[src/rtl/llvga_stream.sv]
// Parametrised VGA/DVI timing generator fed by a valid/ready pixel stream.
// Mode registers are shadowed and only reloaded at reset or on the last cycle of a frame.
module llvga_stream #(
  parameter int BPC = 8,
  parameter int HW  = 12,
  parameter int VW  = 12
) (
  input  logic             i_pixclk,
  input  logic             i_reset,
  input  logic             i_test,
  input  logic [HW-1:0]    i_hm_width,
  input  logic [HW-1:0]    i_hm_porch,
  input  logic [HW-1:0]    i_hm_synch,
  input  logic [HW-1:0]    i_hm_raw,
  input  logic [VW-1:0]    i_vm_height,
  input  logic [VW-1:0]    i_vm_porch,
  input  logic [VW-1:0]    i_vm_synch,
  input  logic [VW-1:0]    i_vm_raw,
  input  logic             i_hsync_pol,
  input  logic             i_vsync_pol,
  input  logic             i_valid,
  output logic             o_ready,
  input  logic [3*BPC-1:0] i_pixel,
  input  logic             i_sof,
  output logic             o_de,
  output logic             o_hsync,
  output logic             o_vsync,
  output logic [BPC-1:0]   o_red,
  output logic [BPC-1:0]   o_grn,
  output logic [BPC-1:0]   o_blu,
  output logic             o_newline,
  output logic             o_newframe,
  output logic             o_locked,
  output logic             o_underflow,
  output logic             o_sync_err,
  output logic [15:0]      o_underflow_count
);

  typedef enum logic [1:0] {HUNT = 2'd0, WAIT = 2'd1, LOCKED = 2'd2} state_t;

  logic [HW-1:0]    hm_width_r, hm_porch_r, hm_synch_r, hm_raw_r;
  logic [VW-1:0]    vm_height_r, vm_porch_r, vm_synch_r, vm_raw_r;
  logic             hpol_r, vpol_r;
  logic [HW-1:0]    hpos_r, bar_cnt_r;
  logic [VW-1:0]    vpos_r;
  logic [2:0]       bar_idx_r;
  state_t           state_r, state_nx_s;
  logic             de_r, hsync_r, vsync_r, newline_r, newframe_r;
  logic             locked_r, underflow_r, sync_err_r;
  logic [3*BPC-1:0] rgb_r, pix_nx_s, bar_rgb_s;
  logic [15:0]      uf_count_r;
  logic             hlast_s, vlast_s, frame_end_s, active_s, origin_s;
  logic             ready_s, eff_lock_s, sync_err_s, underflow_s, accept_s;
  logic [HW-1:0]    bar_w_s;
  logic [2:0]       bar_c_s;

  // Position decode against the shadowed mode.
  always_comb begin
    hlast_s     = (hpos_r == hm_raw_r - HW'(1));
    vlast_s     = (vpos_r == vm_raw_r - VW'(1));
    frame_end_s = hlast_s && vlast_s;
    active_s    = (hpos_r < hm_width_r) && (vpos_r < vm_height_r);
    origin_s    = (hpos_r == HW'(0)) && (vpos_r == VW'(0));
    bar_w_s     = hm_width_r >> 3;
    bar_c_s     = ~bar_idx_r;
    bar_rgb_s   = {{BPC{bar_c_s[2]}}, {BPC{bar_c_s[1]}}, {BPC{bar_c_s[0]}}};
  end

  // Lock state machine: next state, stream readiness and framing errors.
  always_comb begin
    state_nx_s = state_r;
    ready_s    = 1'b0;
    eff_lock_s = 1'b0;
    sync_err_s = 1'b0;
    case (state_r)
      HUNT: begin
        ready_s = !i_sof;
        if (i_valid && i_sof) state_nx_s = WAIT;
        else                  state_nx_s = HUNT;
      end
      WAIT: begin
        // The origin cycle is already treated as locked so the sof beat is taken there.
        if (origin_s) begin
          eff_lock_s = 1'b1;
          ready_s    = active_s;
          state_nx_s = LOCKED;
        end else begin
          state_nx_s = WAIT;
        end
      end
      LOCKED: begin
        eff_lock_s = 1'b1;
        ready_s    = active_s;
        state_nx_s = LOCKED;
      end
      default: state_nx_s = HUNT;
    endcase
    if (i_test) begin
      ready_s    = 1'b0;
      state_nx_s = state_r;
    end else if (eff_lock_s && ready_s && i_valid && (i_sof != origin_s)) begin
      sync_err_s = 1'b1;
      state_nx_s = HUNT;
    end else begin
      sync_err_s = 1'b0;
    end
  end

  // Pixel selection: colour bars, accepted stream beat, or black.
  always_comb begin
    accept_s    = i_valid && ready_s;
    underflow_s = eff_lock_s && active_s && !i_test && !i_valid;
    pix_nx_s    = {(3*BPC){1'b0}};
    if (i_test) begin
      if (active_s) pix_nx_s = bar_rgb_s;
      else          pix_nx_s = {(3*BPC){1'b0}};
    end else if (eff_lock_s && accept_s) begin
      pix_nx_s = i_pixel;
    end else begin
      pix_nx_s = {(3*BPC){1'b0}};
    end
  end

  assign o_ready = ready_s && !i_reset;

  // Mode shadow registers.
  always_ff @(posedge i_pixclk) begin
    if (i_reset || frame_end_s) begin
      hm_width_r  <= i_hm_width;
      hm_porch_r  <= i_hm_porch;
      hm_synch_r  <= i_hm_synch;
      hm_raw_r    <= i_hm_raw;
      vm_height_r <= i_vm_height;
      vm_porch_r  <= i_vm_porch;
      vm_synch_r  <= i_vm_synch;
      vm_raw_r    <= i_vm_raw;
      hpol_r      <= i_hsync_pol;
      vpol_r      <= i_vsync_pol;
    end
  end

  // Position counters, colour-bar tracking and lock state.
  always_ff @(posedge i_pixclk) begin
    if (i_reset) begin
      hpos_r    <= HW'(0);
      vpos_r    <= VW'(0);
      bar_cnt_r <= HW'(0);
      bar_idx_r <= 3'd0;
      state_r   <= HUNT;
    end else begin
      hpos_r  <= hlast_s ? HW'(0) : hpos_r + HW'(1);
      if (hlast_s) vpos_r <= vlast_s ? VW'(0) : vpos_r + VW'(1);
      state_r <= state_nx_s;
      if (hlast_s) begin
        bar_cnt_r <= HW'(0);
        bar_idx_r <= 3'd0;
      end else if (bar_cnt_r == bar_w_s - HW'(1)) begin
        bar_cnt_r <= HW'(0);
        if (bar_idx_r != 3'd7) bar_idx_r <= bar_idx_r + 3'd1;
      end else begin
        bar_cnt_r <= bar_cnt_r + HW'(1);
      end
    end
  end

  // Registered video outputs, one cycle behind the counters.
  always_ff @(posedge i_pixclk) begin
    if (i_reset) begin
      de_r        <= 1'b0;
      hsync_r     <= !i_hsync_pol;
      vsync_r     <= !i_vsync_pol;
      newline_r   <= 1'b0;
      newframe_r  <= 1'b0;
      locked_r    <= 1'b0;
      underflow_r <= 1'b0;
      sync_err_r  <= 1'b0;
      rgb_r       <= {(3*BPC){1'b0}};
      uf_count_r  <= 16'd0;
    end else begin
      de_r        <= active_s;
      hsync_r     <= ((hpos_r >= hm_porch_r) && (hpos_r < hm_synch_r)) ~^ hpol_r;
      vsync_r     <= ((vpos_r >= vm_porch_r) && (vpos_r < vm_synch_r)) ~^ vpol_r;
      newline_r   <= hlast_s;
      newframe_r  <= frame_end_s;
      locked_r    <= (state_nx_s == LOCKED);
      underflow_r <= underflow_s;
      sync_err_r  <= sync_err_s;
      rgb_r       <= pix_nx_s;
      if (underflow_s && (uf_count_r != 16'hFFFF)) uf_count_r <= uf_count_r + 16'd1;
    end
  end

  assign o_de              = de_r;
  assign o_hsync           = hsync_r;
  assign o_vsync           = vsync_r;
  assign o_newline         = newline_r;
  assign o_newframe        = newframe_r;
  assign o_locked          = locked_r;
  assign o_underflow       = underflow_r;
  assign o_sync_err        = sync_err_r;
  assign o_underflow_count = uf_count_r;
  assign o_red             = rgb_r[3*BPC-1:2*BPC];
  assign o_grn             = rgb_r[2*BPC-1:BPC];
  assign o_blu             = rgb_r[BPC-1:0];

endmodule
[config.mk]
export PLATFORM = ihp-sg13g2
export DESIGN_NAME = llvga_stream
export DESIGN_NICKNAME = d
export VERILOG_FILES = /design/src/rtl/llvga_stream.sv
export SDC_FILE = /design/constraint.sdc
export NUM_CORES = 1
export LEC_CHECK = 0
export ABC_AREA = 1
export BUFFER_PORTS_ARGS = -buffer_cell sg13g2_buf_2
export CAP_MARGIN = 10
export CORE_ASPECT_RATIO = 0.9
export CORE_MARGIN = 22
export CORE_UTILIZATION = 52
export DETAILED_ROUTE_END_ITERATION = 8
export PLACE_DENSITY = 0.83
export SYNTH_ARGS = -nofsm -noshare
export SYNTH_HDL_FRONTEND = slang
export SYNTH_SLANG_ARGS = --single-unit
[constraint.sdc]
create_clock -name i_pixclk -period 1.6 [get_ports i_pixclk]
set_input_delay 0 -clock i_pixclk [delete_from_list [all_inputs] [get_ports i_pixclk]]
set_output_delay 0 -clock i_pixclk [all_outputs]
set_load 0.02 [all_outputs]
# Word-level counts from Yosys, hierarchy flattened
# Index checks and enable logic that the tools add are counted.
# totals
output_inout_bits,49
in_bits,127
word_cells,98
ff_bits,187
# classes
addsub,8
bitwise_logic,3
eq_ne,9
n_lt_le_gt_ge,6
n_reduce_logical,30
n_mux,17
# ops
op,n
$mux 24,3
$lt 12x12->1,4
$add 12x1->12 const B,3
$eq 12x12->1,3
$ge 12x12->1,2
$logic_not 12->1,2
$sub 12x1->12 const B,2
$add 16x1->16 const B,1
$logic_and 1x1->1,16
$ne 16x16->1 const B,1
$mux 12,1
$sub 9x1->10 const B,1
$mux 1,7
$logic_not 1->1,6
$mux 2,3
$pmux 2 s3,1
$eq 2x2->1 const B,2
$reduce_or 2->1,2
$add 3x1->3 const B,1
$ne 3x3->1 const B,1
$not 3->3,1
$pmux 1 s3,1
$reduce_or 3->1,1
$eq 2x1->1 const B,1
6 further kinds,7

# Depth between registers and ports, before layout
# Gate-level depths: netlist (run 1).
# logic_depth
word_depth,10
ltp_mapped,22
mapped_depth_nobuf,20

# Worst setup path before layout (run 1)
# OpenSTA, ideal clock, no wires.
# synth_timing
kind,register to register
start,register vm_raw_r[1]
end,register hm_raw_r[10]
period_less_slack_ns,1.782
t_required_ns,1.481
stages_incl_launch_ff,19
slack_ns,-0.182
n_path_buf,4
setup_ns,0.119
t_arrival_ns,1.663
cell_sequence,dfrbpq_1 nor2_2 nand3_1 nor2_2 nand4_1 nor2_2 nand2b_2 nor2_2 xnor2_1 nand2_2 nor3_2 nand2_1 buf_4 nand2_2 buf_8 buf_16 buf_16 nand2_2 nand2_1
# synth_via
elab_chain_len,4
# synth_rtl
element,line_no,rtl
start: declaration,42,"logic [VW-1:0] vm_height_r, vm_porch_r, vm_synch_r, vm_raw_r;"
start signal: assignment,136,vm_raw_r <= i_vm_raw;
$sub 12x1->12,60,vlast_s = (vpos_r == vm_raw_r - VW'(1));
$eq 12x12->1,60,
$logic_and 1x1->1,61,frame_end_s = hlast_s && vlast_s;
$logic_or 1x1->1,128,if (i_reset || frame_end_s) begin
end signal: assignment,132,hm_raw_r <= i_hm_raw;
end: declaration,41,"logic [HW-1:0] hm_width_r, hm_porch_r, hm_synch_r, hm_raw_r;"
# Every way passes these cells.
# A chain may end at the register's enable or synchronous reset.

# Worst setup path in the final report (run 1)
# layout_timing
start,register hm_raw_r[1]
end,register hm_synch_r[8]
# layout_via
elab_chain_len,4
# layout_rtl
element,line_no,rtl
$sub 12x1->12,59,hlast_s = (hpos_r == hm_raw_r - HW'(1));
$eq 12x12->1,59,
$logic_and 1x1->1,61,
$logic_or 1x1->1,128,
end signal: assignment,131,hm_synch_r <= i_hm_synch;
end: declaration,41,
# Every way passes these cells.

==> results of run 1 <==
[cell type report]
cell class | instances | area, um2 | share of cell area (%)
sequential | 187 | 9175 | 31.25
tie | 187 | 1357 | 4.622
clock inverter | 5 | 27.22 | 0.09270
clock buffer | 50 | 1511 | 5.148
multi-input combinational | 947 | 9244 | 31.49
timing repair buffer | 572 | 7278 | 24.79
inverter | 132 | 767.5 | 2.614
[synth_stat cells (all sizes together)]
cell type	n	share of area (%)
and3	4	0.27
buf	72	4.9
nand2	395	16
dfrbpq	187	48
tiehi	1	0.038
nor2b	15	0.71
inv	132	3.7
nor4	6	0.34
nand4	7	0.40
nand3b	2	0.13
nor3	44	2.2
nor2	120	4.7
xnor2	38	2.9
a21o	3	0.20
and2	2	0.095
nand2b	26	1.3
a21oi	70	3.3
o21ai	20	0.95
a22oi	30	1.7
nand3	160	7.6
xor2	5	0.38
[per-stage QoR]
step	setup slack (ps)	hold slack, ps	instances	setup TNS [ps]
final	-600.1	162.0	2080	-87320
after global routing	-668.4	112.7	2080	-105100
after CTS	-271.6	131.1	2064	-33820
after detailed placement	-402.5	158.4	1865	-37500
after global placement	-172.4	158.5	1864	-20820
after floorplan	-181.5	58.72	1525	-16840
[worst register-to-register path: cells and delay by family (launching register included)]
kind                      cells  stage delay (ps)
buffers and inverters         3              370
DFF                           1              190
and+or+nand+nor              13             1390
xor gates and xnor gates      1              140
[cell families (layout without fill, tap and decap cells)]
group / after synthesis / after routing
XOR/XNOR: 43 / 43
AO/OA/AOI/OAI: 123 / 123
AND/OR/NAND/NOR: 781 / 781
buffers and inverters: 204 / 759
flip-flops: 187 / 187
other: 1 / 187
[report_power, final]
part	switching, mW	internal (mW)
Sequential	0.150	6.59
Clock	1.57	2.99
Combinational	0.726	0.723
[layer usage]
| layer | up-vias | share of wire, % | global-route usage, % |
|---|---|---|---|
| Metal1 | 5737 | - | - |
| Metal2 | 5639 | 53 | 33.57 |
| Metal3 | 909 | 35 | 15.35 |
| Metal4 | 31 | 11 | 0.9490 |
| Metal5 | - | 0.26 | 0 |
[final timing paths]
check / start / end / slack (ps) / cells after the start
setup / recovery: hm_raw_r[1] / hm_synch_r[8] / -600 / 17
hold / removal: i_hm_width[0] / hm_width_r[0] / 160 / 4
setup reg to reg: hm_raw_r[1] / hm_synch_r[8] / -600 / 17
hold reg to reg: vm_synch_r[7] / vm_synch_r[7] / 300 / 2
[timing repair]
action | in CTS | in global routing
endpoints found under the setup margin | 182 | 186
hold buffers | 126 | 0
pin swaps | 49 | 80
setup buffers | 18 | 27
gates cloned | 0 | 0
endpoints found under the hold margin | 137 | 0
resized for setup | 112 | 228
[sequential cells by signal (all words and copies together), names as in the netlist, 2 cells and up]
signal / cells
hm_porch_r: 12
state_r: 2
hm_width_r: 12
vm_height_r: 12
hm_raw_r: 12
hpos_r: 12
hm_synch_r: 12
vpos_r: 12
bar_idx_r: 3
o_underflow_count: 16
vm_porch_r: 12
vm_synch_r: 12
rgb_r: 24
bar_cnt_r: 12
vm_raw_r: 12
==> metrics.cfg, run 1 <==
[outcome]
status=finished with violations
failed_checks=max-fanout violations, negative setup slack

[routing]
ant_nets=0
wirelength_metal2_um=30980
dr_total_vias=12320
wl_metal3_um=20450
drt-total-wl_um=58230
wl_per_cell_um=28.00
drc_errors=0
drt_iter0_drc=1114
first_pass_iters=5
via_per_inst=5.921
wl_metal4_um=6654

[global_route]
antenna_found_initial=0
gr-usage-all-layers_pct=11.90
grt.overflow.total=0
grt_pass1_vias=11160
grt_pass1_wl_um=77730
grt_start_max_net_pins=17

[clock_network]
cts_buffers=49
cts.sinks=187
clkLatencyLatePin_ps=380
clkTransAtPathRegs_ps=30
cts_buffer_depth=3
ctsHtreeMaxLevel=5
cts_tree=built
root_buffer=buf_8

[floorplan]
io_pins=176
die_h_um=226.1
die_w_um=246.4
start_util_pct=52.27
fp.dieArea_um2=55710
fp-row-count=48
coreArea_um2=36670
taps=0

[placement]
io_buffers=175
gp_congestion=0.5255
dp_hpwl_um=33140
placed_cell_area_um2=23260

[synthesis]
syn_area_um2=19160
yosys.area_share.simple_pct=34.07
yosysSeqAreaShare_pct=47.81
avgSynthCellArea_um2=14.31
synth_xor_area_share_pct=3.257
synth.distinct_cells=29
netlist_instances=1339
synth-seq-cells=187
synth_compound_area_share_pct=6.158
synth_mux_area_share_pct=0
synth_comb_area_leader=simple AND/OR/NAND/NOR gates
synth_warnings=1

[sta]
skew_ps=19.55
slew_headroom_pct=88.50
max_freq_mhz=454.5
worst_slack_ps=-600.1
fin_crit_ps=2200
hold_viol_final=0
slew_violations=0
setup_violations=184
post-route-period-util_pct=137.5
fanout_violations=1
rsz0062_at_grt=true
worst_pin_slew_ps=288.3

[worst_setup_path]
max_stage_delay_ps=190
worst-path-max-fanout=7
required_ps=1860
endpoint_kind=flip-flop
critPathLaunchType=flip-flop
slowest_stage=dfrbpq_2
worstPathCellList=nor2_2 -> nand4_1 -> nor2_1 -> nand2b_1 -> nor2_1 -> nand2b_1 -> buf_1 -> nand2_1 -> xnor2_1 -> nand3_1 -> nor2_2 -> nand2_2 -> nand2_2 -> buf_4 -> buf_2 -> nand2_1 -> nand2_1
cp_common_cell=nand2_1
worst-path-buf-inv=3
cp.arrival_ps=2460
cpLargestDelayFamily=simple AND/OR/NAND/NOR gates
crit_type=reg -> reg

[cells_and_area]
num-nets-final=2203
fill_cells=1282
fin_area_um2=29360
drive_gt1_share_pct=30.53
layout_commonest_cell=nand2_1
layout_common_cells=nand2_1 (212), buf_2 (206), tiehi (187)
post-route-util_pct=80.08
syn_to_final_growth_pct=53.21
diodes=0

[worst_hold_path]
hold_path_class=in -> reg

[pwr]
power.leakage_nw=764.3
p_per_area_nw_per_um2=434.2
ir_worst_vdd_mv=9.045
p_total_mw=12.75

[run]
cap_violations=0

(Power assumes the default switching activity.)
==> inputs of run 2 (changes only) <==
CORE_MARGIN = 20   (was 22)
CTS_CLUSTER_SIZE = 6   (was unset)
TNS_END_PERCENT = 30   (was unset)
==> run 2 against run 1 <==
The run still ends with max-fanout violations, negative setup slack unresolved. Flip-flop and latch count stayed put. Clock power about the same. Worst setup slack improved by 95 ps. Via count grew 3.3%. Sequential share of layout area increased by 0.41 points. Clock skew down 8.2 ps. Utilization up 0.68 points. Register-to-register slack better by 90 ps. Worst hold slack lost 33 ps. Critical endpoint is now vm_synch_r[2].
==> metrics.cfg, run 2 (same netlist as run 1, synthesis figures left out) <==
[global_route]
gr-usage-all-layers_pct=13.05
grt_pass1_vias=11600
grt_start_max_net_pins=17
antenna_found_initial=0
grt_pass1_wl_um=81500
grt.overflow.total=0

[floorplan]
die_w_um=242.4
die_h_um=222.1
start_util_pct=53.38
fp-row-count=47
taps=0
fp.dieArea_um2=53830
io_pins=176
coreArea_um2=35900

[cells_and_area]
largest_reg_flops=24
fin_area_um2=28990
layout_common_cells=buf_1 (238), nand2_1 (206), buf_2 (205)
layout_commonest_cell=buf_1
drive_gt1_share_pct=28.41
diodes=0
top_register=rgb_r
post-route-util_pct=80.76
num-nets-final=2257
fill_cells=1248
syn_to_final_growth_pct=51.29

[routing]
ant_nets=0
first_pass_iters=5
drt_iter0_drc=1032
wirelength_metal2_um=30920
wl_metal4_um=9297
drc_errors=0
wl_per_cell_um=28.70
dr_total_vias=12720
drt-total-wl_um=61210
wl_metal3_um=20880
via_per_inst=5.965

[worst_hold_path]
hold_path_class=in -> reg
min_from=i_reset

[worst_setup_path]
endpoint_kind=flip-flop
cp.arrival_ps=2350
worst-path-max-fanout=8
r2r_start=hm_raw_r[1]
crit_type=reg -> reg
crit_start=hm_raw_r[1]
required_ps=1850
critPathLaunchType=flip-flop

[clock_network]
cts_tree=built
root_buffer=buf_8
ctsHtreeMaxLevel=5
clkTransAtPathRegs_ps=30
cts_buffer_depth=3
cts_buffers=49
cts.sinks=187
clkLatencyLatePin_ps=380

[sta]
skew_ps=11.33
worst_slack_ps=-505.2
fin_crit_ps=2105
post-route-period-util_pct=131.6
max_freq_mhz=475.0
worst_pin_slew_ps=262.5
fanout_violations=1
fin_tns_setup_ps=-72740
slew_headroom_pct=89.53
setup_violations=185
hold_viol_final=0
holdWs_ps=128.6
slew_violations=0
rsz0062_at_grt=true

[outcome]
status=finished with violations
failed_checks=max-fanout violations, negative setup slack

[pwr]
p_per_area_nw_per_um2=439.9
power.leakage_nw=721.6
ir_worst_vdd_mv=9.368

[placement]
io_buffers=175
placed_cell_area_um2=23290
dp_hpwl_um=33140
gp_congestion=0.5334

[run]
cap_violations=0

-- run 2: changes by cell type in the layout (fill, tap and decap cells not counted), moves of 7 or more --
cell / delta
buf_4: +10
a21oi_1: +7
buf_16: -18
buf_1: +64
nor3_2: -7
nor3_1: +7
a21oi_2: -7
inv_2: -7
-- run 2: critical path, cell delays in order (launching register included) --
cell and delay [ps]:
dfrbpq_2 180, nor2_2 80, nand4_1 170, nor2_1 100, nand2b_1 140, buf_1 110
nand2_2 40, nand2_2 60, xnor2_1 140, nor2_2 110, nand3_1 140, nor2_2 150
nand2_2 90, nand2_2 120, buf_8 140, buf_8 100, nand2_2 50, nand2_1 40
-- run 2: through the flow --
stage	total power, mW	std cells	worst slack, ps
floorplan	7.338	1525	-181.5
global placement	7.677	1864	-210.4
detailed placement	7.723	1864	-305.0
CTS	12.41	2126	-285.5
global route	13.04	2133	-582.6
finish	12.75	2133	-505.2
-- run 2: worst paths after layout --
| path | cells after the start | slack (ps) | to |
|---|---|---|---|
| max reg2reg | 17 | -510 | vm_synch_r[2] |
| min reg2reg | 2 | 300 | vm_synch_r[7] |
| max | 17 | -510 | vm_synch_r[2] |
| min | 5 | 130 | hm_raw_r[6] |
-- run 2: cell type report --
type	instances	area (um2)	area share, %
inverter	132	745.7	2.572
tie	187	1357	4.681
sequential	187	9179	31.66
clock buffer	49	1504	5.188
multi-input combinational	947	9157	31.59
clock inverter	5	27.22	0.09387
timing repair buffer	626	7022	24.22
-- run 2: layer usage --
metal | part of all wire [%] | GRT usage, %
Metal2 | 51 | 36.65
Metal3 | 34 | 16.18
Metal4 | 15 | 2.002
Metal5 | 0.20 | 0
-- run 2: timing repair --
action,4_1_cts,5_1_grt
endpoints found under the setup margin,184,185
gates resized for setup,104,172
cloned,0,0
setup buffers,86,25
endpoints found under the hold margin,159,0
hold buffers,126,0
pin swaps,31,38
-- run 2: where the power goes --
group          switching, mW  internal [mW]  total, mW
registers              0.152           6.59       6.74
logic                  0.723          0.697       1.42
clock network           1.61           2.98       4.59
total                   2.48           10.3       12.8
==> inputs of run 3 (changes only) <==
CELL_PAD_IN_SITES_DETAIL_PLACEMENT = 1   (was unset)
CELL_PAD_IN_SITES_GLOBAL_PLACEMENT = 1   (was unset)
CORE_UTILIZATION = 41   (was 52)
PLACE_DENSITY = 0.84   (was 0.83)
==> run 3 against run 2 <==
The flow still finishes with violations (max-fanout violations, negative setup slack). Cell area up 0.45%. Final cell count shrank 1.5%. Via count grew 0.86%. First-iteration DRC count increased by 15%. Clock skew rose by 0.96 ps. Routed wire length up 17%. Sequential share of layout area is 0.17 points lower. Largest power group unchanged.
==> metrics.cfg, run 3 (same netlist as run 1, synthesis figures left out) <==
[outcome]
failed_checks=max-fanout violations, negative setup slack
status=finished with violations

[sta]
worst_slack_ps=-744.0
slew_violations=0
rsz0062_at_grt=true
fin_crit_ps=2344
post-route-period-util_pct=146.5
worst_pin_slew_ps=303.0
slew_headroom_pct=87.92
setup_violations=186
fanout_violations=1
max_freq_mhz=426.6
hold_viol_final=0
skew_ps=12.29

[pwr]
power.share.clock_pct=35.9
p_comb_share_pct=11.8
ir_worst_vdd_mv=9.184
pwr-share-seq_pct=52.3
internal-power_mw=10.29
netSwitchingFraction_pct=20.20
p_switching_mw=2.605
power.leakage_nw=1016
p_per_area_nw_per_um2=442.8

[worst_setup_path]
crit_start=hm_raw_r[1]
endpoint_kind=flip-flop
cp.arrival_ps=2590
crit_type=reg -> reg
r2r_end=vpos_r[11]
cp-endpoint=vpos_r[11]
r2r_start=hm_raw_r[1]
r2r_slack_ps=-740
critPathLaunchType=flip-flop
worst-path-max-fanout=3
required_ps=1850
r2r_cells=23

[cells_and_area]
multi_input_area_um2=9094
post-route-util_pct=63.89
syn_to_final_growth_pct=51.97
fill_cells=3049
fin_area_um2=29120
largest_reg_flops=24
diodes=0
drive_gt1_share_pct=28.03
layout_common_cells=buf_2 (207), buf_1 (207), nand2_1 (202)
register_area_um2=9170
num-nets-final=2225
top_register=rgb_r

[floorplan]
taps=0
io_pins=176
die_h_um=245.1
coreArea_um2=45580
fp-row-count=53
fp.dieArea_um2=65660
start_util_pct=42.04
die_w_um=267.9

[routing]
dr_total_vias=12830
via_per_inst=6.108
drt-total-wl_um=71550
wl_per_cell_um=34.06
wl_metal4_um=7517
wl_metal3_um=24500
drt_iter0_drc=1182
drc_errors=0
ant_nets=0
first_pass_iters=5
wirelength_metal2_um=39460

[global_route]
antenna_found_initial=0
grt_pass1_wl_um=93400
gr-usage-all-layers_pct=12.16
grt_pass1_vias=12260
grt.overflow.total=0
grt_start_max_net_pins=17

[clock_network]
cts_tree=built
cts.sinks=187
cts_buffer_depth=3
root_buffer=buf_8
cts_buffers=49
clkLatencyLatePin_ps=380
ctsHtreeMaxLevel=5
clkTransAtPathRegs_ps=30

[placement]
io_buffers=175
gp_congestion=0.5185
dp_hpwl_um=38180
placed_cell_area_um2=23450

[worst_hold_path]
hold_path_class=in -> reg

[run]
cap_violations=0

run 3: area by class of cell:
class                      count  share of cell area, %
sequential                   187                  31.49
inverter                     132                  2.617
tie                          187                  4.660
clock inverter                 5                0.09345
clock buffer                  49                  5.165
multi-input combinational    947                  31.23
timing repair buffer         594                  24.75
run 3: critical path: stages (launching register included):
cell      delay [ps]
dfrbpq_1         190
nor2_2           100
nand3_1          160
nor2_2            90
nand2b_2         100
nor2_2           100
nand2b_2          80
nor2_2            80
nand3_1          100
buf_1            110
nand2_2           80
nor2_2            70
buf_1             80
buf_1             60
buf_1             60
buf_1             60
buf_1             60
buf_1             60
buf_1             70
buf_1             70
buf_1             80
nor3_2           130
nand3_1          140
a21oi_1           90
run 3: through the flow:
step / power, mW / TNS [ps] / setup WS, ps / std cells / hold WS (ps)
floorplan: 7.338 / -18010 / -181.5 / 1525 / 58.72
global placement: 7.714 / -40200 / -328.7 / 1888 / 153.9
detailed placement: 7.769 / -64470 / -471.6 / 1888 / 158.4
CTS: 12.54 / -48120 / -392.3 / 2076 / 1.568
global route: 13.23 / -123390 / -890.0 / 2101 / 83.31
finish: 12.90 / -105400 / -744.0 / 2101 / 72.98
run 3: per-layer routing:
layer   GRT usage [%]  share of wire, %
Metal5              0              0.10
Metal4          1.060                11
Metal3          15.33                34
Metal2          34.46                55
run 3: worst min-delay path by stage:
stage | from | slack [ps] | cells past startpoint | endpoint
CTS | i_sof | 2 | 5 | state_r[0]
detailed placement | i_test | 160 | 2 | o_sync_err
global placement | i_test | 150 | 2 | o_sync_err
global route | i_sof | 80 | 5 | state_r[0]
floorplan | i_test | 60 | 1 | o_sync_err
finish | i_sof | 70 | 5 | state_r[0]
run 3: repair_timing:
action / CTS / global route
hold buffers: 125 / 0
setup buffers: 9 / 28
gates cloned: 0 / 0
setup endpoints to repair: 184 / 186
resized for setup: 146 / 147
hold endpoints to repair: 131 / 0
pin swaps: 22 / 42
run 3: power groups by stage:
| stage | logic (mW) | registers [mW] | clock network (mW) |
|---|---|---|---|
| 6_report | 1.52 | 6.75 | 4.63 |
| 5_1_grt | 1.63 | 6.77 | 4.83 |
| 4_1_cts | 1.28 | 6.73 | 4.53 |
| 3_5_place_dp | 0.992 | 6.78 | 0 |
| 3_3_place_gp | 0.945 | 6.77 | 0 |
| 2_1_floorplan | 0.592 | 6.75 | 0 |
